The PDK used here is IHP SG13G2 with a modified .lib file: the timing, capacitance and power values were changed, while the .lef, .gds and wire RC files are unchanged. All results below are for the modified .lib, and differ from what the original PDK gives.

**src/rtl/multicycle_uc.sv**
```systemverilog
// Multi-cycle MIPS control unit: walks each instruction through fetch, decode,
// execute, memory and write-back states, with memory wait states, an illegal-opcode flag and a retire counter.
module multicycle_uc #(
  parameter int             OPW     = 6,
  parameter int             ALUOPW  = 3,
  parameter int             CNT_W   = 16,
  parameter logic [OPW-1:0] OP_R    = 6'b000000,
  parameter logic [OPW-1:0] OP_LW   = 6'b100011,
  parameter logic [OPW-1:0] OP_SW   = 6'b101011,
  parameter logic [OPW-1:0] OP_BEQ  = 6'b000100,
  parameter logic [OPW-1:0] OP_ADDI = 6'b001000,
  parameter logic [OPW-1:0] OP_J    = 6'b000010
) (
  input  logic              clk,
  input  logic              rst_n,
  input  logic [OPW-1:0]    inscod,
  input  logic              mem_ready,
  output logic              PCWrite,
  output logic              Branch,
  output logic              IorD,
  output logic              MemRead,
  output logic              MemWrite,
  output logic              IRWrite,
  output logic              Memtoreg,
  output logic              RegDist,
  output logic              Regwrite,
  output logic              ALUsrcA,
  output logic [1:0]        ALUsrcB,
  output logic [ALUOPW-1:0] ALUop,
  output logic [1:0]        PCSource,
  output logic [3:0]        state,
  output logic              illegal,
  output logic [CNT_W-1:0]  retired
);

  // Memory handshake: mem_ready high in FETCH, MEM_RD or MEM_WR means the
  // access requested in that cycle completes at the next rising edge; in
  // every other state mem_ready is ignored.

  typedef enum logic [3:0] {
    S_FETCH     = 4'd0,
    S_DECODE    = 4'd1,
    S_MEM_ADDR  = 4'd2,
    S_MEM_RD    = 4'd3,
    S_MEM_WB    = 4'd4,
    S_MEM_WR    = 4'd5,
    S_R_EXEC    = 4'd6,
    S_R_WB      = 4'd7,
    S_BRANCH    = 4'd8,
    S_ADDI_EXEC = 4'd9,
    S_ADDI_WB   = 4'd10,
    S_JUMP      = 4'd11,
    S_TRAP      = 4'd12
  } state_t;

  typedef struct packed {
    logic              pc_write;
    logic              branch;
    logic              iord;
    logic              mem_read;
    logic              mem_write;
    logic              mem_to_reg;
    logic              reg_dst;
    logic              reg_write;
    logic              alu_src_a;
    logic [1:0]        alu_src_b;
    logic [ALUOPW-1:0] alu_op;
    logic [1:0]        pc_source;
  } ctrl_t;

  localparam logic [ALUOPW-1:0] ALU_ADD   = '0;
  localparam logic [ALUOPW-1:0] ALU_SUB   = ALUOPW'(1);
  localparam logic [ALUOPW-1:0] ALU_FUNCT = '1;

  state_t          state_q;
  state_t          state_d;
  ctrl_t           ctrl_q;
  logic [OPW-1:0]  op_q;
  logic            retire_now;
  logic            illegal_q;
  logic [CNT_W-1:0] retired_q;

  // Control word for a state; FETCH's mem_ready-gated strobes are added outside.
  function automatic ctrl_t ctrl_of(input state_t s);
    ctrl_t c;
    c = '0;
    case (s)
      S_FETCH: begin
        c.mem_read  = 1'b1;
        c.alu_src_b = 2'b01;
        c.alu_op    = ALU_ADD;
      end
      S_DECODE: begin
        c.alu_src_b = 2'b11;
        c.alu_op    = ALU_ADD;
      end
      S_MEM_ADDR: begin
        c.alu_src_a = 1'b1;
        c.alu_src_b = 2'b10;
        c.alu_op    = ALU_ADD;
      end
      S_MEM_RD: begin
        c.mem_read = 1'b1;
        c.iord     = 1'b1;
      end
      S_MEM_WB: begin
        c.reg_write  = 1'b1;
        c.mem_to_reg = 1'b1;
      end
      S_MEM_WR: begin
        c.mem_write = 1'b1;
        c.iord      = 1'b1;
      end
      S_R_EXEC: begin
        c.alu_src_a = 1'b1;
        c.alu_src_b = 2'b00;
        c.alu_op    = ALU_FUNCT;
      end
      S_R_WB: begin
        c.reg_dst   = 1'b1;
        c.reg_write = 1'b1;
      end
      S_BRANCH: begin
        c.alu_src_a = 1'b1;
        c.alu_src_b = 2'b00;
        c.alu_op    = ALU_SUB;
        c.branch    = 1'b1;
        c.pc_source = 2'b01;
      end
      S_ADDI_EXEC: begin
        c.alu_src_a = 1'b1;
        c.alu_src_b = 2'b10;
        c.alu_op    = ALU_ADD;
      end
      S_ADDI_WB: begin
        c.reg_write = 1'b1;
      end
      S_JUMP: begin
        c.pc_write  = 1'b1;
        c.pc_source = 2'b10;
      end
      default: c = '0;
    endcase
    return c;
  endfunction

  always_comb begin
    state_d = S_FETCH;
    case (state_q)
      S_FETCH:  state_d = mem_ready ? S_DECODE : S_FETCH;
      S_DECODE: begin
        if (inscod == OP_LW || inscod == OP_SW) state_d = S_MEM_ADDR;
        else if (inscod == OP_R)                state_d = S_R_EXEC;
        else if (inscod == OP_BEQ)              state_d = S_BRANCH;
        else if (inscod == OP_ADDI)             state_d = S_ADDI_EXEC;
        else if (inscod == OP_J)                state_d = S_JUMP;
        else                                    state_d = S_TRAP;
      end
      // The IR may already hold something else here, so use the captured opcode.
      S_MEM_ADDR:  state_d = (op_q == OP_SW) ? S_MEM_WR : S_MEM_RD;
      S_MEM_RD:    state_d = mem_ready ? S_MEM_WB : S_MEM_RD;
      S_MEM_WB:    state_d = S_FETCH;
      S_MEM_WR:    state_d = mem_ready ? S_FETCH : S_MEM_WR;
      S_R_EXEC:    state_d = S_R_WB;
      S_R_WB:      state_d = S_FETCH;
      S_BRANCH:    state_d = S_FETCH;
      S_ADDI_EXEC: state_d = S_ADDI_WB;
      S_ADDI_WB:   state_d = S_FETCH;
      S_JUMP:      state_d = S_FETCH;
      S_TRAP:      state_d = S_FETCH;
      default:     state_d = S_FETCH;
    endcase
  end

  always_comb begin
    retire_now = 1'b0;
    case (state_q)
      S_MEM_WB, S_R_WB, S_BRANCH, S_ADDI_WB, S_JUMP: retire_now = 1'b1;
      S_MEM_WR: retire_now = mem_ready;
      default:  retire_now = 1'b0;
    endcase
  end

  // The control word is registered from the next state, so it always matches state_q.
  always_ff @(posedge clk or negedge rst_n) begin
    if (!rst_n) begin
      state_q   <= S_FETCH;
      ctrl_q    <= ctrl_of(S_FETCH);
      op_q      <= '0;
      illegal_q <= 1'b0;
      retired_q <= '0;
    end else begin
      state_q <= state_d;
      ctrl_q  <= ctrl_of(state_d);
      if (state_q == S_DECODE) op_q <= inscod;
      if (state_q == S_TRAP) illegal_q <= 1'b1;
      if (retire_now) retired_q <= retired_q + CNT_W'(1);
    end
  end

  assign IRWrite  = (state_q == S_FETCH) && mem_ready;
  assign PCWrite  = ctrl_q.pc_write | IRWrite;
  assign Branch   = ctrl_q.branch;
  assign IorD     = ctrl_q.iord;
  assign MemRead  = ctrl_q.mem_read;
  assign MemWrite = ctrl_q.mem_write;
  assign Memtoreg = ctrl_q.mem_to_reg;
  assign RegDist  = ctrl_q.reg_dst;
  assign Regwrite = ctrl_q.reg_write;
  assign ALUsrcA  = ctrl_q.alu_src_a;
  assign ALUsrcB  = ctrl_q.alu_src_b;
  assign ALUop    = ctrl_q.alu_op;
  assign PCSource = ctrl_q.pc_source;
  assign state    = state_q;
  assign illegal  = illegal_q;
  assign retired  = retired_q;

endmodule

```
**config.mk**
```make
export PLATFORM = ihp-sg13g2
export DESIGN_NAME = multicycle_uc
export DESIGN_NICKNAME = d
export VERILOG_FILES = /design/src/rtl/multicycle_uc.sv
export SDC_FILE = /design/constraint.sdc
export NUM_CORES = 1
export LEC_CHECK = 0
export BUFFER_PORTS_ARGS = -buffer_cell sg13g2_buf_2
export CAP_MARGIN = 30
export CORE_ASPECT_RATIO = 0.7
export CORE_MARGIN = 24
export CORE_UTILIZATION = 57
export DETAILED_ROUTE_END_ITERATION = 6
export HOLD_SLACK_MARGIN = 0.06
export LIB_FILES = /design/modified/sg13g2_stdcell_typ_1p20V_25C.lib
export PLACE_DENSITY_LB_ADDON = 0.2
export SETUP_SLACK_MARGIN = 0.3
export SYNTH_ARGS = -nofsm -noshare
export SYNTH_HDL_FRONTEND = slang
export SYNTH_SLANG_ARGS = --single-unit
```
**constraint.sdc**
```tcl
create_clock -name clk -period 3.2 [get_ports clk]
set_clock_uncertainty 0.15 [all_clocks]
set_input_delay 0.16 -clock clk [delete_from_list [all_inputs] [get_ports clk]]
set_output_delay 0.16 -clock clk [all_outputs]
set_load 0.02 [all_outputs]
```
**ihp-sg13g2_excerpts/config.mk**
```make
# Excerpt of ihp-sg13g2/config.mk
# The design's config.mk overrides what is set with ?=.
export DONT_USE_CELLS += \
sg13g2_lgcp_1 \
sg13g2_sighold \
sg13g2_slgcp_1 \
sg13g2_dfrbp_2
export IO_PLACER_V ?= Metal2
export IO_PLACER_H ?= Metal3
export CORE_MARGIN ?= 17.5
export PLACE_DENSITY ?= 0.65
export MIN_ROUTING_LAYER    ?= Metal2
export MAX_ROUTING_LAYER    ?= Metal5
```
**ihp-sg13g2_excerpts/tech.lef**
```lef
# Excerpt of ihp-sg13g2/lef/sg13g2_tech.lef
LAYER Metal1
  TYPE ROUTING ;
  DIRECTION HORIZONTAL ;
  PITCH 0.42 ;
  WIDTH 0.16 ;
END Metal1
LAYER Metal2
  TYPE ROUTING ;
  DIRECTION VERTICAL ;
  PITCH 0.48 ;
  WIDTH 0.20 ;
END Metal2
LAYER Metal3
  TYPE ROUTING ;
  DIRECTION HORIZONTAL ;
  PITCH 0.42 ;
  WIDTH 0.20 ;
END Metal3
LAYER Metal4
  TYPE ROUTING ;
  DIRECTION VERTICAL ;
  PITCH 0.48 ;
  WIDTH 0.20 ;
END Metal4
LAYER Metal5
  TYPE ROUTING ;
  DIRECTION HORIZONTAL ;
  PITCH 0.42 ;
  WIDTH 0.20 ;
END Metal5
# Excerpt of ihp-sg13g2/lef/sg13g2_stdcell.lef
SITE CoreSite
  CLASS CORE ;
  SIZE 0.48 BY 3.78 ;
END CoreSite
```
**ihp-sg13g2_excerpts/setRC.tcl**
```tcl
# Excerpt of ihp-sg13g2/setRC.tcl
# Resistance in kohm and capacitance in pF, per um of wire. Final timing uses extracted values instead.
set_layer_rc -layer Metal2 -resistance 2.53519E-03 -capacitance 1.69121E-04
set_layer_rc -layer Metal3 -resistance 1.54329E-03 -capacitance 1.82832E-04
set_layer_rc -layer Metal4 -resistance 6.31424E-04 -capacitance 1.66454E-04
set_layer_rc -layer Metal5 -resistance 6.84051E-04 -capacitance 8.57431E-05
set_wire_rc -signal -resistance 2.07259E-03 -capacitance 1.73072E-04
set_wire_rc -clock -resistance 2.48603E-03 -capacitance 1.44812E-04
```
**ihp-sg13g2_excerpts/modified/cells.lib**
```liberty
/* Modified .lib (not the original IHP SG13G2 values) */
/* An excerpt, not the whole library; the values are the modified ones that the flow read. It holds,
   for a selection of cell families, the type with the most total area after synthesis (run 1). Some
   cells of the worst setup path after synthesis (run 1) are included. Some of that path's arcs have
   their delay table, with only the index points near the path's slews and loads. Where several
   tables fit an arc's edges, the slowest sets its delay; tables that set no delay on this path are
   left out. The other tables are samples, cut to their first index points. Other cells, attributes
   and tables are omitted. */
/* /design/modified/sg13g2_stdcell_typ_1p20V_25C.lib (modified) */
library (sg13g2_stdcell_typ_1p20V_25C) {
  delay_model : table_lookup;
  capacitive_load_unit (1,pf);
  leakage_power_unit : "1pW";
  time_unit : "1ns";
  voltage_unit : "1V";
  input_threshold_pct_fall : 50;
  input_threshold_pct_rise : 50;
  nom_voltage : 1.2;
  output_threshold_pct_fall : 50;
  output_threshold_pct_rise : 50;
  slew_lower_threshold_pct_fall : 20;
  slew_lower_threshold_pct_rise : 20;
  slew_upper_threshold_pct_fall : 80;
  slew_upper_threshold_pct_rise : 80;
  power_lut_template (POWER_7x7ds1) {
    variable_1 : input_transition_time;
    variable_2 : total_output_net_capacitance;
  }
  lu_table_template (TIMING_DELAY_7x7ds1) {
    variable_1 : input_net_transition;
    variable_2 : total_output_net_capacitance;
  }
  power_lut_template (passive_POWER_7x1ds1) {
    variable_1 : input_transition_time;
  }
  cell (sg13g2_a221oi_1) {
    area : 14.5152;
    cell_leakage_power : 197.32;
    pin (Y) {
      direction : "output";
      function : "!((A1*A2)+(B1*B2)+C1)";
    }
    pin (A1) {
      direction : "input";
      capacitance : 0.00341153;
    }
    pin (A2) {
      direction : "input";
      capacitance : 0.00345284;
    }
    pin (B1) {
      direction : "input";
      capacitance : 0.00336321;
    }
    pin (B2) {
      direction : "input";
      capacitance : 0.00347368;
    }
    pin (C1) {
      direction : "input";
      capacitance : 0.00328429;
    }
  }
  cell (sg13g2_a22oi_1) {
    area : 10.8486;
    pin (Y) {
      direction : "output";
      function : "!((A1*A2)+(B1*B2))";
      timing () {
        related_pin : "A1";
        timing_sense : negative_unate;
        timing_type : combinational;
        when : "(A2 * B1)";
        cell_fall (TIMING_DELAY_7x7ds1) {
          index_1 ("0.0186, 0.0966");
          index_2 ("0.001, 0.0234");
          values ( \
            "0.0373706, 0.117323", \
            "0.0639124, 0.152636" \
          );
        }
      }
    }
    pin (A1) {
      direction : "input";
      capacitance : 0.00356915;
    }
    pin (A2) {
      direction : "input";
      capacitance : 0.00356004;
    }
    pin (B1) {
      direction : "input";
      capacitance : 0.00349355;
    }
    pin (B2) {
      direction : "input";
      capacitance : 0.0034677;
    }
  }
  cell (sg13g2_and4_1) {
    area : 14.5152;
    cell_leakage_power : 109.374;
    pin (X) {
      direction : "output";
      function : "(A*B*C*D)";
      timing () {
        related_pin : "C";
        timing_sense : positive_unate;
        timing_type : combinational;
        cell_rise (TIMING_DELAY_7x7ds1) {
          index_1 ("0.0966, 0.174");
          index_2 ("0.001, 0.0234");
          values ( \
            "0.121349, 0.183142", \
            "0.137315, 0.199958" \
          );
        }
      }
    }
    pin (A) {
      direction : "input";
      capacitance : 0.00213279;
    }
    pin (B) {
      direction : "input";
      capacitance : 0.00224621;
    }
    pin (C) {
      direction : "input";
      capacitance : 0.00224207;
    }
    pin (D) {
      direction : "input";
      capacitance : 0.00224924;
    }
  }
  cell (sg13g2_buf_8) {
    area : 23.5872;
    cell_leakage_power : 796.593;
    pin (X) {
      direction : "output";
      function : "A";
      timing () {
        related_pin : "A";
        timing_sense : positive_unate;
        timing_type : combinational;
        cell_rise (TIMING_DELAY_7x7ds1) {
          index_1 ("0.0186, 0.0966");
          index_2 ("0.001, 0.1872");
          values ( \
            "0.0508421, 0.117127", \
            "0.0852474, 0.152602" \
          );
        }
      }
    }
    pin (A) {
      direction : "input";
      capacitance : 0.0109642;
    }
  }
  cell (sg13g2_dfrbpq_1) {
    area : 48.9888;
    cell_leakage_power : 316.52;
    pin (Q) {
      direction : "output";
      function : "IQ";
      timing () {
        related_pin : "CLK";
        timing_sense : non_unate;
        timing_type : rising_edge;
        cell_rise (TIMING_DELAY_7x7ds1) {
          index_1 ("0.0186, 0.0966");
          index_2 ("0.039, 0.0648, 0.108");
          values ( \
            "0.238385, 0.303068, 0.410656", \
            "0.272821, 0.337181, 0.44484" \
          );
        }
      }
    }
    pin (CLK) {
      direction : "input";
      capacitance : 0.0026035;
      internal_power () {
        rise_power (passive_POWER_7x1ds1) {
          index_1 ("0.0186, 0.0966, 0.174");
          values ( \
            "0.0100526, 0.00970106, 0.00972508" \
          );
        }
      }
    }
    pin (D) {
      direction : "input";
      capacitance : 0.00133444;
    }
    pin (RESET_B) {
      direction : "input";
      capacitance : 0.00478146;
    }
    ff (IQ,IQN) {
      clear : "RESET_B'";
      clocked_on : "CLK";
      next_state : "D";
    }
  }
  cell (sg13g2_inv_1) {
    area : 5.4432;
    cell_leakage_power : 39.692;
    pin (Y) {
      direction : "output";
      function : "!(A)";
      timing () {
        related_pin : "A";
        timing_sense : negative_unate;
        timing_type : combinational;
        cell_rise (TIMING_DELAY_7x7ds1) {
          index_1 ("0.0186, 0.0966, 0.174");
          index_2 ("0.001, 0.0234, 0.039");
          values ( \
            "0.0141896, 0.0585789, 0.0884145", \
            "0.027485, 0.0878915, 0.118916", \
            "0.0341269, 0.111111, 0.145754" \
          );
        }
      }
    }
    pin (A) {
      direction : "input";
      capacitance : 0.00243733;
    }
  }
  cell (sg13g2_mux2_1) {
    area : 18.144;
    cell_leakage_power : 268.51;
    pin (X) {
      direction : "output";
      function : "(!S*A0)+(S*A1)";
      timing () {
        related_pin : "A0";
        timing_sense : positive_unate;
        timing_type : combinational;
        cell_rise (TIMING_DELAY_7x7ds1) {
          index_1 ("0.0186, 0.0966, 0.174");
          index_2 ("0.001, 0.0234");
          values ( \
            "0.0583219, 0.110455", \
            "0.0845385, 0.136917", \
            "0.102379, 0.155416" \
          );
        }
      }
      internal_power () {
        related_pin : "S";
        rise_power (POWER_7x7ds1) {
          index_1 ("0.0186, 0.0966, 0.174");
          index_2 ("0.001, 0.0234");
          values ( \
            "0.00853216, 0.00888993", \
            "0.0084463, 0.00878593", \
            "0.00841698, 0.00869005" \
          );
        }
      }
    }
    pin (A0) {
      direction : "input";
      capacitance : 0.00358691;
    }
    pin (A1) {
      direction : "input";
      capacitance : 0.00372115;
    }
    pin (S) {
      direction : "input";
      capacitance : 0.0065149;
    }
  }
  cell (sg13g2_nand2b_2) {
    area : 14.5152;
    pin (Y) {
      direction : "output";
      function : "!(!A_N*B)";
      timing () {
        related_pin : "A_N";
        timing_sense : positive_unate;
        timing_type : combinational;
        cell_rise (TIMING_DELAY_7x7ds1) {
          index_1 ("0.0966, 0.174, 0.3294");
          index_2 ("0.001, 0.0468");
          values ( \
            "0.0590227, 0.0969496", \
            "0.0736681, 0.112218", \
            "0.094924, 0.134965" \
          );
        }
      }
    }
    pin (A_N) {
      direction : "input";
      capacitance : 0.00230966;
    }
    pin (B) {
      direction : "input";
      capacitance : 0.00589644;
    }
  }
  cell (sg13g2_nand3_1) {
    area : 9.072;
    cell_leakage_power : 66.2604;
    pin (Y) {
      direction : "output";
      function : "!(A*B*C)";
    }
    pin (A) {
      direction : "input";
      capacitance : 0.00302376;
    }
    pin (B) {
      direction : "input";
      capacitance : 0.00315996;
    }
    pin (C) {
      direction : "input";
      capacitance : 0.00312813;
    }
  }
  cell (sg13g2_nor2_1) {
    area : 7.2576;
    cell_leakage_power : 102.825;
    pin (Y) {
      direction : "output";
      function : "!(A+B)";
    }
    pin (A) {
      direction : "input";
      capacitance : 0.00279743;
    }
    pin (B) {
      direction : "input";
      capacitance : 0.00268554;
    }
  }
  cell (sg13g2_nor4_2) {
    area : 21.7728;
    pin (Y) {
      direction : "output";
      function : "!(A+B+C+D)";
      timing () {
        related_pin : "D";
        timing_sense : negative_unate;
        timing_type : combinational;
        cell_rise (TIMING_DELAY_7x7ds1) {
          index_1 ("0.0186, 0.0966, 0.174");
          index_2 ("0.001, 0.0468");
          values ( \
            "0.0367369, 0.200549", \
            "0.0510569, 0.215663", \
            "0.0616019, 0.231773" \
          );
        }
      }
    }
    pin (A) {
      direction : "input";
      capacitance : 0.00529817;
    }
    pin (B) {
      direction : "input";
      capacitance : 0.00525979;
    }
    pin (C) {
      direction : "input";
      capacitance : 0.0052183;
    }
    pin (D) {
      direction : "input";
      capacitance : 0.00509125;
    }
  }
  cell (sg13g2_o21ai_1) {
    area : 9.072;
    cell_leakage_power : 108.91;
    pin (Y) {
      direction : "output";
      function : "!((A1+A2)*B1)";
      timing () {
        related_pin : "A1";
        timing_sense : negative_unate;
        timing_type : combinational;
        cell_rise (TIMING_DELAY_7x7ds1) {
          index_1 ("0.0186, 0.0966, 0.174");
          index_2 ("0.001, 0.0234");
          values ( \
            "0.0441154, 0.147594", \
            "0.0629299, 0.168981", \
            "0.0751634, 0.187285" \
          );
        }
      }
    }
    pin (A1) {
      direction : "input";
      capacitance : 0.003911;
    }
    pin (A2) {
      direction : "input";
      capacitance : 0.0038751;
    }
    pin (B1) {
      direction : "input";
      capacitance : 0.00372317;
    }
  }
  cell (sg13g2_or4_1) {
    area : 14.5152;
    cell_leakage_power : 119.145;
    pin (X) {
      direction : "output";
      function : "(A+B+C+D)";
      timing () {
        related_pin : "A";
        timing_sense : positive_unate;
        timing_type : combinational;
        cell_rise (TIMING_DELAY_7x7ds1) {
          index_1 ("0.0186, 0.0966, 0.174");
          index_2 ("0.001, 0.0234, 0.039");
          values ( \
            "0.062146, 0.126216, 0.166866", \
            "0.10178, 0.165709, 0.206373", \
            "0.129167, 0.194232, 0.234748" \
          );
        }
      }
    }
    pin (A) {
      direction : "input";
      capacitance : 0.00232906;
    }
    pin (B) {
      direction : "input";
      capacitance : 0.00224744;
    }
    pin (C) {
      direction : "input";
      capacitance : 0.00221795;
    }
    pin (D) {
      direction : "input";
      capacitance : 0.00214406;
    }
  }
  cell (sg13g2_xnor2_1) {
    area : 14.5152;
    cell_leakage_power : 255.145;
    pin (Y) {
      direction : "output";
      function : "!(A^B)";
      timing () {
        related_pin : "B";
        timing_sense : positive_unate;
        timing_type : combinational;
        when : "A";
        cell_fall (TIMING_DELAY_7x7ds1) {
          index_1 ("0.0186, 0.0966, 0.174");
          index_2 ("0.001, 0.0234");
          values ( \
            "0.0661847, 0.150135", \
            "0.0956414, 0.181811", \
            "0.114768, 0.202003" \
          );
        }
      }
      internal_power () {
        related_pin : "B";
        rise_power (POWER_7x7ds1) {
          index_1 ("0.0186, 0.0966");
          index_2 ("0.001, 0.0234, 0.039");
          values ( \
            "0.0081933, 0.00815925, 0.00797336", \
            "0.00784599, 0.00800837, 0.00796891" \
          );
        }
      }
    }
    pin (A) {
      direction : "input";
      capacitance : 0.00640884;
    }
    pin (B) {
      direction : "input";
      capacitance : 0.00580067;
    }
  }
}
```
Results with the modified .lib:
Word level (Yosys, flattened, before mapping) --
Index checks and enable logic that the tools add are counted.
Word-level totals: register bits after elaboration 43, bits of input ports 9, output and inout port bits 38
Operators by class: add/subtract/negate cells 1, eq/ne operators 29, multiplexer cells 22, bitwise operators 1, reduce and logical (&&, ||, !) cells 11
Operators with widths (count):
- equality test 4 bit (second input constant) | 9
- equality test 4 x 3 -> 1 bit (second input constant) | 8
- case mux 4 bit (7 select lines) | 1
- case mux 5 bit (5 select lines) | 1
- equality test 6 bit (second input constant) | 3
- 2-to-1 mux 3 bit | 6
- adder 16 x 1 -> 16 bit (second input constant) | 1
- equality test 4 x 2 -> 1 bit (second input constant) | 4
- 2-to-1 mux 1 bit | 10
- equality test 4 x 1 -> 1 bit (second input constant) | 2
- zero test 4 bit | 2
- 2-to-1 mux 4 bit | 2
- equality test 6 x 2 -> 1 bit (second input constant) | 1
- equality test 6 x 3 -> 1 bit (second input constant) | 1
- equality test 6 x 4 -> 1 bit (second input constant) | 1
- zero test 6 bit | 1
- OR reduction 2 bit | 3
- OR reduction 5 bit | 1
- case mux 2 bit (2 select lines) | 1
- OR reduction 4 bit | 1
- OR reduction 3 bit | 1
- case mux 1 bit (2 select lines) | 1
- logical AND 1 bit | 1
- logical OR 1 bit | 1
- OR 1 bit | 1

Logic depth before layout (Yosys ltp) --
Gate-level depths: netlist (run 1).
word-level depth 10, gate-level depth with buffers 8

Least setup slack after synthesis (run 1) --
OpenSTA, ideal clock, no wires.
path kind register -> register, start reg state_q[1], in the netlist state[1], end reg retired_q[11], in the netlist retired[11], data arrival time 0.931 ns, data required time 2.939 ns, path slack 2.008 ns, stages on the path, launching flop included 8, buffers on the path 1, clock period less this slack 1.192 ns, path through dfrbpq_1 -> nand2b_2 -> a22oi_1 -> nor4_2 -> and4_1 -> buf_8 -> nand4_1 -> xnor2_1
On the way: word-level cells in the longest chain between the ends 3, elaborated cells between the ends (all ways) 8, classes of those cells eq/ne: 6; mux: 1; reduce/logical: 1
Ends and longest elaborated chain:
- from (decl) | RTL line 75 | state_t state_q;
- from (signal assigned) | RTL line 193 | state_q <= state_d;
- equality test 4 x 3 -> 1 bit or equality test 4 bit (tied branches) | RTL line 177 | case (state_q)
- OR reduction 5 bit | RTL line 177
- case mux 1 bit (2 select lines) * | RTL line 177
- to (signal assigned) | RTL line 197 | if (retire_now) retired_q <= retired_q + CNT_W'(1);
- to (decl) | RTL line 81 | logic [CNT_W-1:0] retired_q;
Every way passes the cells marked *; elsewhere a longest branch is shown, timed or not. A chain may end at the register's enable or synchronous reset.

The excerpt's cells in the synthesized netlist (run 1) --
Cells by type:
- dfrbpq_1 | count 40, total area 1959.6 sq um
- xnor2_1 | count 15, total area 217.7 sq um
- mux2_1 | count 7, total area 127.0 sq um
- nor2_1 | count 13, total area 94.3 sq um
- nand3_1 | count 8, total area 72.6 sq um
- inv_1 | count 11, total area 59.9 sq um
- and4_1 | count 4, total area 58.1 sq um
- o21ai_1 | count 6, total area 54.4 sq um
- a221oi_1 | count 2, total area 29.0 sq um
- or4_1 | count 2, total area 29.0 sq um
- buf_8 | count 1, total area 23.6 sq um
- nor4_2 | count 1, total area 21.8 sq um
- nand2b_2 | count 1, total area 14.5 sq um
- a22oi_1 | count 1, total area 10.8 sq um
- types not in the excerpt (19) | count 56, total area 553.4 sq um
- total | count 168, total area 3325.8 sq um

Worst setup path after synthesis (run 1), arc by arc --
OpenSTA, ideal clock, no wires.
Launch: path kind register -> register, launch clock arrival 0.0000 ns
Arcs:
- dfrbpq_1 | timing arc CLK to Q, edge in and out rise to rise, input transition 0.0000 ns, load capacitance 0.0522 pF, cell delay 0.2632 ns, output arrival 0.2632 ns
- nand2b_2 | timing arc A_N to Y, edge in and out rise to rise, input transition 0.1965 ns, load capacitance 0.0118 pF, cell delay 0.0859 ns, output arrival 0.3491 ns
- a22oi_1 | timing arc A1 to Y, edge in and out rise to fall, input transition 0.0264 ns, load capacitance 0.0075 pF, cell delay 0.0636 ns, output arrival 0.4127 ns
- nor4_2 | timing arc D to Y, edge in and out fall to rise, input transition 0.0595 ns, load capacitance 0.0244 pF, cell delay 0.1280 ns, output arrival 0.5407 ns
- and4_1 | timing arc C to X, edge in and out rise to rise, input transition 0.1551 ns, load capacitance 0.0112 pF, cell delay 0.1617 ns, output arrival 0.7024 ns
- buf_8 | timing arc A to X, edge in and out rise to rise, input transition 0.0526 ns, load capacitance 0.0284 pF, cell delay 0.0757 ns, output arrival 0.7781 ns
- nand4_1 | timing arc D to Y, edge in and out rise to fall, input transition 0.0265 ns, load capacitance 0.0058 pF, cell delay 0.0680 ns, output arrival 0.8460 ns
- xnor2_1 | timing arc B to Y, edge in and out fall to fall, input transition 0.0648 ns, load capacitance 0.0013 pF, cell delay 0.0849 ns, output arrival 0.9310 ns
At the end point: data arrival time 0.9310 ns, data required time 2.9393 ns, path slack 2.0083 ns

Results with the modified .lib:
==> summary.md, run 1 <==
| Metric | Value |
|---|---|
| Die area | approximately 16000 um^2 |
| Post-synthesis compound-gate area fraction | 0.0447 |
| CP cell instances | dlygate4sd3_1 -> buf_2 -> buf_1 -> buf_1 -> buf_1 -> buf_1 |
| Die height | between 100 and 150 um |
| Clk buf depth | 2 |
| Chip width | roughly 140 um |
| DR DRC count | 0 |
| Xor/xnor share of the synthesized area | 0.0786 |
| Top cells by area, synth | dfrbpq_1, xnor2_1, mux2_1 |
| Reg2reg start | state[0] |
| Metal4 Resource Use GR | 0.00120 |
| Final Hold Fails | 0 |
| Largest family of logic cells by synthesized area | simple AND/OR/NAND/NOR gates |
| Top cell type's share of synthesized area | 0.589 |
| Max-Cap Viols | 0 |
| Slew headroom | 0.895 |
| Io pins | 47 |
| Ant. Diodes | 0 |
| Fin area | 4020 um^2 |
| Placed cell area | 3750 um^2 |
| Post-synth top area cell | dfrbpq_1 |
| Run status | complete, no violations |
| Clk slew on worst S/H paths | roughly 0.030 ns |
| Hold Crit Class | flip-flop to flip-flop |
| P_int | about 1.1 mW |
| Metal2 Usage GRT | 0.154 |
| Dpl cells | about 220 |
| Setup Viol. Count Final | 0 |
| CP arrival | approximately 1.3 ns |
| Dpl ws | between 1.5 and 2 ns |
| Root buffer cell | buf_4 |
| PwrDens | about 390 nW/um^2 |
| Initial antenna violation count | 0 |
| Final worst slack | 1.79 ns |
| Clock Power Share | 0.139 |
| CTS buffer count | 9 |
| DRT Pass-1 Iters | 4 |
| YS warnings | 1 |
| WHS | about 0.08 ns |
| Post-DRT Antenna Nets | 0 |
| Reg2reg setup slack | 1.80 ns |
| Fin nets | roughly 250 |
| First-pass GRT wire length | 10.2 mm |
| Slowest stage delay, CP | 0.32 ns |
| Tap cells | 0 |
| Non-filler cells, final | 236 |
| Most used cell, CP | buf_1 |
| Setup TNS | 0 ns |
| Pins over their fanout limit | 0 |
| HPWL after DPL | between 5 and 6 mm |
| Slew Viols, Final | 0 |
| CORE AREA | 5520 um^2 |
| Grt peak-use layer | Metal2 |
| Via total after detailed routing | between 1000 and 1500 |
| Hold Path Origin | illegal |
| WP buf/inv | 6 |
| Combinational share of power | 0.308 |
| Via-per-instance ratio | 6.21 |
| Share of cells above drive strength 1 | 0.254 |
| Crit Path Max Fanout | 8 |
| Net count of the mapped netlist | 177 |
| Critical Path Start Type | input pin |
| Crit path max-delay family | buffers and inverters |
| Mapped Area | 3330 um^2 |
| Mapped Avg Cell Area | about 20 um^2 |
| P_sw | approximately 0.44 mW |
| RePlAce Congestion | between 0.5 and 0.6 |
| Starting DRT DRC Count | slightly below 200 |
| Avg WL per Cell | roughly 27 um |
| P_leak | 91.0 nW |
| Reg-to-reg endpoint | IorD |
| Crit share post-route | 0.440 |
| Post-synthesis sequential area ratio | 0.589 |
| Final min period | ~1.4 ns |
| Top achievable clock speed | 0.711 GHz |
| Routed WL | approximately 6.3 mm |
| Total clock sinks | 40 |
| Syn Inst Count | between 150 and 200 |
| Multiplexer area fraction after synthesis | 0.0382 |
| Worst skew pair latency | 0.21 ns |
| Vias in the first global route | between 1500 and 2000 |
| Number of cell rows | 16 |
| Hold Crit Depth | 1 |
| Reg2Reg Depth | 7 |
| Post-CTS Setup Repair Bufs | 0 |
| Input/output buffers | 46 |
| Sw frac | 0.284 |
| Reg power frac | 0.553 |
| Synth cell types | 33 |
| Htree depth | 3 |
| Grt ovf | 0 |
| Metal3 Track Usage GR | 0.0899 |
| Pin count of the biggest net entering global routing | 9 |
| Crit path capture type | async pin |
| Slowest-stage cell, CP | dlygate4sd3_1 |
| Initial Util | 0.603 |
| CP Class | input pin to async pin |
| RSZ-0062 raised after global routing | false |
| Slew @ Worst Pin | 0.262 ns |
| Worst vdd ir | 3450 uV |
| Fillers | between 200 and 300 |
| Layout area overhead | 20.7% |
| Worst Hold End | illegal |
| Worst Path Required | 3.10 ns |
| Simple-Gate Fraction of Synth Area | 0.213 |
| Count of state elements after synthesis | 40 |
| GRT Total Usage | 0.0592 |
| CTS tree | built |
how the worst max path moves through the flow:
stage / start / to / slack [ns] / cells past startpoint
2_1_floorplan: state[1] / retired[11] / 2.01 / 7
6_report: rst_n / MemRead / 1.79 / 6
3_5_place_dp: state[0] / IorD / 1.83 / 7
4_1_cts: rst_n / MemRead / 1.78 / 6
5_1_grt: state[0] / IorD / 1.68 / 7
3_3_place_gp: state[0] / IorD / 1.91 / 7
cells in the final DEF, fill, tap and decap left out, types with 6 or more instances in the layout:
cell type / count
nand2_1: 9
nor2_1: 13
dfrbpq_1: 40
nand3_1: 8
mux2_1: 7
dlygate4sd3_1: 8
buf_1: 10
nor3_1: 9
o21ai_1: 6
buf_2: 46
inv_1: 11
xnor2_1: 15
buf_4: 9
through the flow:
step                utilization  total power [mW]
floorplan                     -              1.16
global placement          0.681              1.32
detailed placement        0.681              1.34
CTS                       0.728              1.57
global route              0.728              1.65
finish                    0.728              1.56
flip-flops by register name, summed over array words and instances (netlist names):
| signal | count |
|---|---|
| op_q | 6 |
| Regwrite | 1 |
| retired | 16 |
| IorD | 1 |
| ALUsrcB | 2 |
| illegal | 1 |
| PCSource | 2 |
| MemWrite | 1 |
| MemRead | 1 |
| state | 4 |
| RegDist | 1 |
| ALUsrcA | 1 |
| ALUop | 2 |
| Memtoreg | 1 |
final cells by class:
type,instances,area [um^2],area share
flip-flops and latches,40,1960,0.488
multi-input cells,112,1240,0.310
clock buffers,9,131,0.0325
inverters,11,59.9,0.0149
repair buffers,64,621,0.155
per-layer routing:
layer | routed length [um] | vias to the layer above
Metal5 | 0 | -
Metal4 | 200 | 0
Metal3 | 2810 | 39
Metal2 | 3290 | 675
Metal1 | - | 751
Yosys cell counts:
library cell   n
nor2b_2        1
nor2b_1        5
nand3_1        8
or3_1          1
buf_2          1
buf_4          1
and3_1         2
inv_1         11
or2_1          3
or4_1          2
and2_1         3
xnor2_1       15
nor4_1         3
a21oi_1        3
a22oi_1        1
buf_1          2
nor4_2         1
and4_1         4
nand2b_1       3
a221oi_1       2
mux2_1         7
o21ai_1        6
a21o_2         1
or4_2          1
nor2_1        13
a21o_1         1
nand4_1        4
nor3_1         9
nand2b_2       1
dfrbpq_1      40
xor2_1         3
buf_8          1
nand2_1        9
timing repair:
item | CTS | global route
resized for setup | 0 | 0
endpoints found under the hold margin | 13 | 0
hold buffers | 8 | 0
cell families (layout without fill, tap and decap cells):
kind of cell           after synthesis  after routing
AO/OA/AOI/OAI                       14             14
AND/OR/NAND/NOR                     73             73
XOR/XNOR                            18             18
flip-flops                          40             40
buffers and inverters               16             84
multiplexers                         7              7
power by group through the flow:
stage               Sequential, mW  Combinational (mW)  Clock [mW]
detailed placement           0.867               0.474           0
finish                       0.861               0.480       0.217
CTS                          0.860               0.484       0.223
global route                 0.872               0.536       0.244
global placement             0.858               0.459           0
floorplan                    0.907               0.253           0
Power figures use the tool's default switching activity.
==> inputs of run 2 (changes only) <==
Settings changed: ABC_AREA from default to 1, CORE_UTILIZATION 57 to 53.
Clock period 3.2 ns to 1.4 ns, I/O delays scaled along.
Results with the modified .lib:
==> summary.md, run 2 <==
| Metric | Value |
|---|---|
| Total clock sinks | 40 |
| Avg WL per Cell | around 23 um |
| Starting DRT DRC Count | 94 |
| Top achievable clock speed | 0.992 GHz |
| CTS buffer count | 9 |
| Area of the multi-input gates | 1270 um^2 |
| P_int | ~2.5 mW |
| Dpl ws | approximately 0.43 ns |
| CORE AREA | 6140 um^2 |
| Clk buf depth | 2 |
| Ant. Diodes | 0 |
| YS warnings | 1 |
| Max-Cap Viols | 0 |
| Tap cells | 0 |
| Predominant post-synthesis flop cell | dfrbpq_1 |
| First-pass GRT wire length | 9.74 mm |
| Sw frac | 0.291 |
| Simple-Gate Fraction of Synth Area | 0.290 |
| Mapped Area | between 3000 and 4000 um^2 |
| Initial antenna violation count | 0 |
| HPWL after DPL | 4.95 mm |
| Worst Path Required | approximately 1.4 ns |
| Worst skew pair latency | between 0.2 and 0.25 ns |
| Die area | approximately 17000 um^2 |
| Root buffer cell | buf_4 |
| DR DRC count | 0 |
| PwrDens | ~850 nW/um^2 |
| Setup TNS | 0 ns |
| Grt ovf | 0 |
| Metal3 Track Usage GR | 0.0901 |
| Layout area overhead | 21.0% |
| Worst setup startpoint | inscod[2] |
| Crit Path Max Fanout | 4 |
| Metal4 Resource Use GR | 0 |
| Reg power frac | 0.566 |
| Final Hold Fails | 0 |
| RePlAce Congestion | around 0.52 |
| Htree depth | 3 |
| RSZ-0062 raised after global routing | false |
| Post-DRT Antenna Nets | 0 |
| Most common cell in the netlist | dfrbpq_1 |
| P_sw | 1.01 mW |
| Dpl cells | between 200 and 250 |
| Most common cell after layout, fill and taps aside | buf_2 |
| Crit path capture type | flip-flop |
| Register area | 1960 um^2 |
| P_leak | around 110 nW |
| Setup Viol. Count Final | 0 |
| Clk slew on worst S/H paths | around 0.040 ns |
| Count of state elements after synthesis | 40 |
| Combinational share of power | 0.293 |
| Run status | complete, no violations |
| Top cells by area, synth | dfrbpq_1, nand2_1, xnor2_1 |
| Crit share post-route | 0.720 |
| Post-synth top cells | dfrbpq_1, nand2_1, inv_1 |
| Number of cell rows | 17 |
| Post-synth top area cell | dfrbpq_1 |
| CP Class | input pin to flip-flop |
| Chip width | roughly 140 um |
| Hold Crit Class | flip-flop to flip-flop |
| Fillers | around 310 |
| Clock Power Share | 0.141 |
| DRT Pass-1 Iters | 4 |
| Mapped Avg Cell Area | between 15 and 20 um^2 |
| Worst vdd ir | between 9000 and 10000 uV |
| Final min period | roughly 1.0 ns |
| CP arrival | slightly below 1 ns |
| Net count of the mapped netlist | approximately 210 |
| Fin nets | roughly 280 |
| Critical Path Start Type | input pin |
| Input/output buffers | 46 |
| Io pins | 47 |
| Initial Util | 0.555 |
| Grt peak-use layer | Metal2 |
| Pins over their fanout limit | 0 |
| Pin count of the biggest net entering global routing | 9 |
| Largest family of logic cells by synthesized area | simple AND/OR/NAND/NOR gates |
| Share of cells above drive strength 1 | 0.316 |
| Synth cell types | 21 |
| Max reg flops | 16 |
| Die height | ~120 um |
| Via-per-instance ratio | 5.48 |
| Post-synthesis compound-gate area fraction | 0.00800 |
| Routed WL | 6.24 mm |
| Xor/xnor share of the synthesized area | 0.0554 |
| Vias in the first global route | roughly 1500 |
| Via total after detailed routing | roughly 1500 |
| Slew @ Worst Pin | ~0.19 ns |
| Syn Inst Count | 200 |
| Non-filler cells, final | between 200 and 300 |
| Top cell type's share of synthesized area | 0.576 |
| CTS tree | built |
| GRT Total Usage | 0.0546 |
| Post-synthesis sequential area ratio | 0.576 |
| Hold Path Origin | illegal |
| Slew headroom | 0.925 |
| Multiplexer area fraction after synthesis | 0.0160 |
| Final worst slack | 0.392 ns |
| Metal2 Usage GRT | 0.134 |
| Slew Viols, Final | 0 |
| Reg2reg start | state[0] |
| Most frequent cells in the layout | buf_2, dfrbpq_1, nand2_1 |
-- run 2: cell count changes after synthesis, moves of 5 or more --
cell      change
inv_1         +8
nor2_2       +11
xnor2_1       -6
inv_2         +5
nand2_1      +22
nand2b_1      +6
-- run 2: cell families after synthesis --
kind of cell    after synthesis
xor+xnor                     13
buf+inv                      29
flops                        40
compound gates                3
mux                           3
simple gates                112
-- run 2: final cells by class --
type                    instances  area share
inverters                      27      0.0419
multi-input cells             131       0.308
clock buffers                   9      0.0317
flip-flops and latches         40       0.476
repair buffers                 59       0.143
-- run 2: per-stage QoR --
stage	hold slack, ns	area (um^2)	utilization	power (mW)
floorplan	0.00664	3400	-	2.60
global placement	0.0704	3850	0.627	2.98
detailed placement	0.0700	3850	0.627	3.00
CTS	0.0805	4110	0.669	3.51
global route	0.0854	4120	0.671	3.70
finish	0.0794	4120	0.671	3.49
-- run 2: path summary, 6_finish.rpt --
check	to	slack, ns	depth (start not counted)
setup / recovery	ALUop[0]	0.39	13
hold / removal	illegal	0.08	1
setup reg to reg	ALUop[0]	0.42	12
hold reg to reg	illegal	0.08	1
max in group asynchronous	retired[3]	0.46	4
min in group asynchronous	retired[9]	0.26	2
-- run 2: what timing repair did --
item / in CTS / in global routing
endpoints found under the hold margin: 42 / 0
resized for setup: 0 / 1
setup endpoints to repair: 0 / 1
setup buffers: 0 / 0
hold buffers: 8 / 0
-- run 2: worst max-delay path, stage by stage --
cell	delay [ns]
dlygate4sd3_1	0.33
buf_2	0.07
inv_1	0.05
nand3_1	0.04
nor3_1	0.11
nor3_1	0.04
nor2b_1	0.09
inv_4	0.03
nor2_2	0.04
inv_2	0.02
nor2_2	0.03
nor2_2	0.02
inv_2	0.01
-- run 2: routing by layer --
metal	routed length, um	share of wire
Metal2	3300	0.53
Metal5	0	0
Metal4	115	0.018
Metal3	2820	0.45
-- run 2: power by group through the flow --
| stage | Combinational [mW] | Sequential [mW] | Clock [mW] |
|---|---|---|---|
| finish | 1.02 | 1.97 | 0.492 |
| detailed placement | 1.01 | 1.99 | 0 |
| global route | 1.14 | 2.00 | 0.556 |
| CTS | 1.03 | 1.98 | 0.509 |
| global placement | 0.995 | 1.98 | 0 |
| floorplan | 0.532 | 2.07 | 0 |
==> inputs of run 3 (changes only) <==
Clock period 1.4 ns to 1 ns, I/O delays scaled along.
Results with the modified .lib:
==> summary.md, run 3 (same netlist as run 2, synthesis figures left out) <==
| Metric | Value |
|---|---|
| Violated checks | negative hold slack, negative setup slack |
| Starting DRT DRC Count | roughly 110 |
| CP arrival | a little under 1 ns |
| Slew @ Worst Pin | between 0.15 and 0.2 ns |
| Htree depth | 3 |
| First-pass GRT wire length | between 10 and 15 mm |
| Max-Cap Viols | 0 |
| Final min period | 1.04 ns |
| Io pins | between 40 and 50 |
| CTS buffer count | 9 |
| Fin area | 5080 um^2 |
| DRT Pass-1 Iters | 5 |
| WHS | -0.131 ns |
| Ant. Diodes | 0 |
| Fin nets | 317 |
| Dpl ws | between 0.06 and 0.07 ns |
| Routed WL | roughly 9 mm |
| Max reg flops | 16 |
| Fillers | 211 |
| Clk slew on worst S/H paths | roughly 0.040 ns |
| Root buffer cell | buf_4 |
| Via total after detailed routing | ~1800 |
| Slew headroom | 0.923 |
| Final worst slack | -0.0415 ns |
| Worst Path Required | around 0.95 ns |
| Post-DRT Antenna Nets | 0 |
| Final Hold Fails | 15 |
| Slew Viols, Final | 0 |
| Share of cells above drive strength 1 | 0.498 |
| Placed cell area | 3910 um^2 |
| WL Metal2 | roughly 4.7 mm |
| Wire length on Metal4 | between 700 and 800 um |
| HPWL after DPL | just under 5 mm |
| Pin count of the biggest net entering global routing | 9 |
| Die height | roughly 120 um |
| Crit share post-route | 1.04 |
| RSZ-0062 raised after global routing | true |
| Worst vdd ir | a little over 20000 uV |
| Total clock sinks | 40 |
| Input/output buffers | 46 |
| CP Class | flip-flop to flip-flop |
| Run status | finished with violations |
| P_leak | about 100 nW |
| Most frequent cells in the layout | buf_2, buf_8, buf_1 |
| GRT Total Usage | 0.0635 |
| Grt ovf | 0 |
| Clk buf depth | 2 |
| RePlAce Congestion | roughly 0.50 |
| Top achievable clock speed | about 0.96 GHz |
| Chip width | ~140 um |
| Hold Crit Class | input pin to flip-flop |
| Setup Viol. Count Final | 4 |
| Worst skew pair latency | between 0.2 and 0.25 ns |
| PwrDens | about 1200 nW/um^2 |
| Most common cell after layout, fill and taps aside | buf_2 |
| Via-per-instance ratio | 5.85 |
| Crit Path Max Fanout | 5 |
| Critical Path Start Type | flip-flop |
| Avg WL per Cell | between 20 and 30 um |
| Initial antenna violation count | 0 |
| Initial Util | 0.555 |
| DR DRC count | 0 |
| Number of cell rows | 17 |
| DR WL Metal3 | 3.35 mm |
| CTS tree | built |
| CORE AREA | between 6000 and 7000 um^2 |
| Layout area overhead | 49.3% |
| Tap cells | 0 |
| Vias in the first global route | between 1500 and 2000 |
| Crit path capture type | flip-flop |
| Die area | ~17000 um^2 |
| Pins over their fanout limit | 0 |
run 3: cell count changes in the layout (fill, tap and decap cells not counted), sizes merged:
cell	change
dlygate4sd3	-3
buf	+43
inv	+5
run 3: cell type report:
type                       count  area [um^2]  area share
sequential                    40         2000       0.394
multi-input combinational    131         1370       0.269
timing repair buffer          99         1370       0.269
inverter                      27          189      0.0371
clock buffer                   9          131      0.0257
clock inverter                 5         27.2     0.00536
run 3: per-stage QoR:
step / power [mW] / instances / utilization / hold WS, ns / setup TNS, ns
6_report: 6.14 / 311 / 0.828 / -0.131 / -0.0618
5_1_grt: 6.44 / 311 / 0.828 / -0.155 / -0.340
4_1_cts: 5.57 / 294 / 0.757 / -0.155 / 0
3_5_place_dp: 4.25 / 252 / 0.637 / 0.0498 / 0
3_3_place_gp: 4.23 / 252 / 0.637 / 0.0508 / 0
2_1_floorplan: 3.69 / 200 / - / -0.0134 / 0
run 3: repair_timing:
item,in CTS,in global routing
resized for setup,42,49
hold buffers,4,1
endpoints found under the hold margin,38,34
setup buffers,24,16
endpoints found under the setup margin,54,76
pin swaps,13,15
run 3: final timing paths:
path,start,to,slack [ns],cells after the start
min in group asynchronous,rst_n,retired[2],0.07,2
worst max register to register,state[0],retired[11],-0.04,8
worst min-delay path,inscod[4],op_q[4],-0.13,2
max in group asynchronous,rst_n,ALUop[1],0.37,2
worst max-delay path,state[0],retired[11],-0.04,8
worst min register to register,op_q[2],op_q[2],0.10,2
run 3: worst max-delay path: stages (launching register included):
cell and delay [ns]:
dfrbpq_2 0.19, inv_4 0.03, nor2_2 0.05, nand4_1 0.09
nand2_2 0.05, nand4_1 0.11, nor2b_2 0.08, buf_1 0.09
xor2_1 0.10
run 3: power breakdown:
group,internal [mW],total [mW],switching [mW]
Clock,0.374,0.766,0.392
Sequential,2.58,2.83,0.250
Combinational,1.33,2.54,1.22
run 3: per-layer routing:
metal   vias up  share of wire  GRT usage
Metal1      877              -          -
Metal2      841           0.53      0.169
Metal3      101           0.38     0.0927
Metal4        0          0.086    0.00261
Metal5        -              0          0
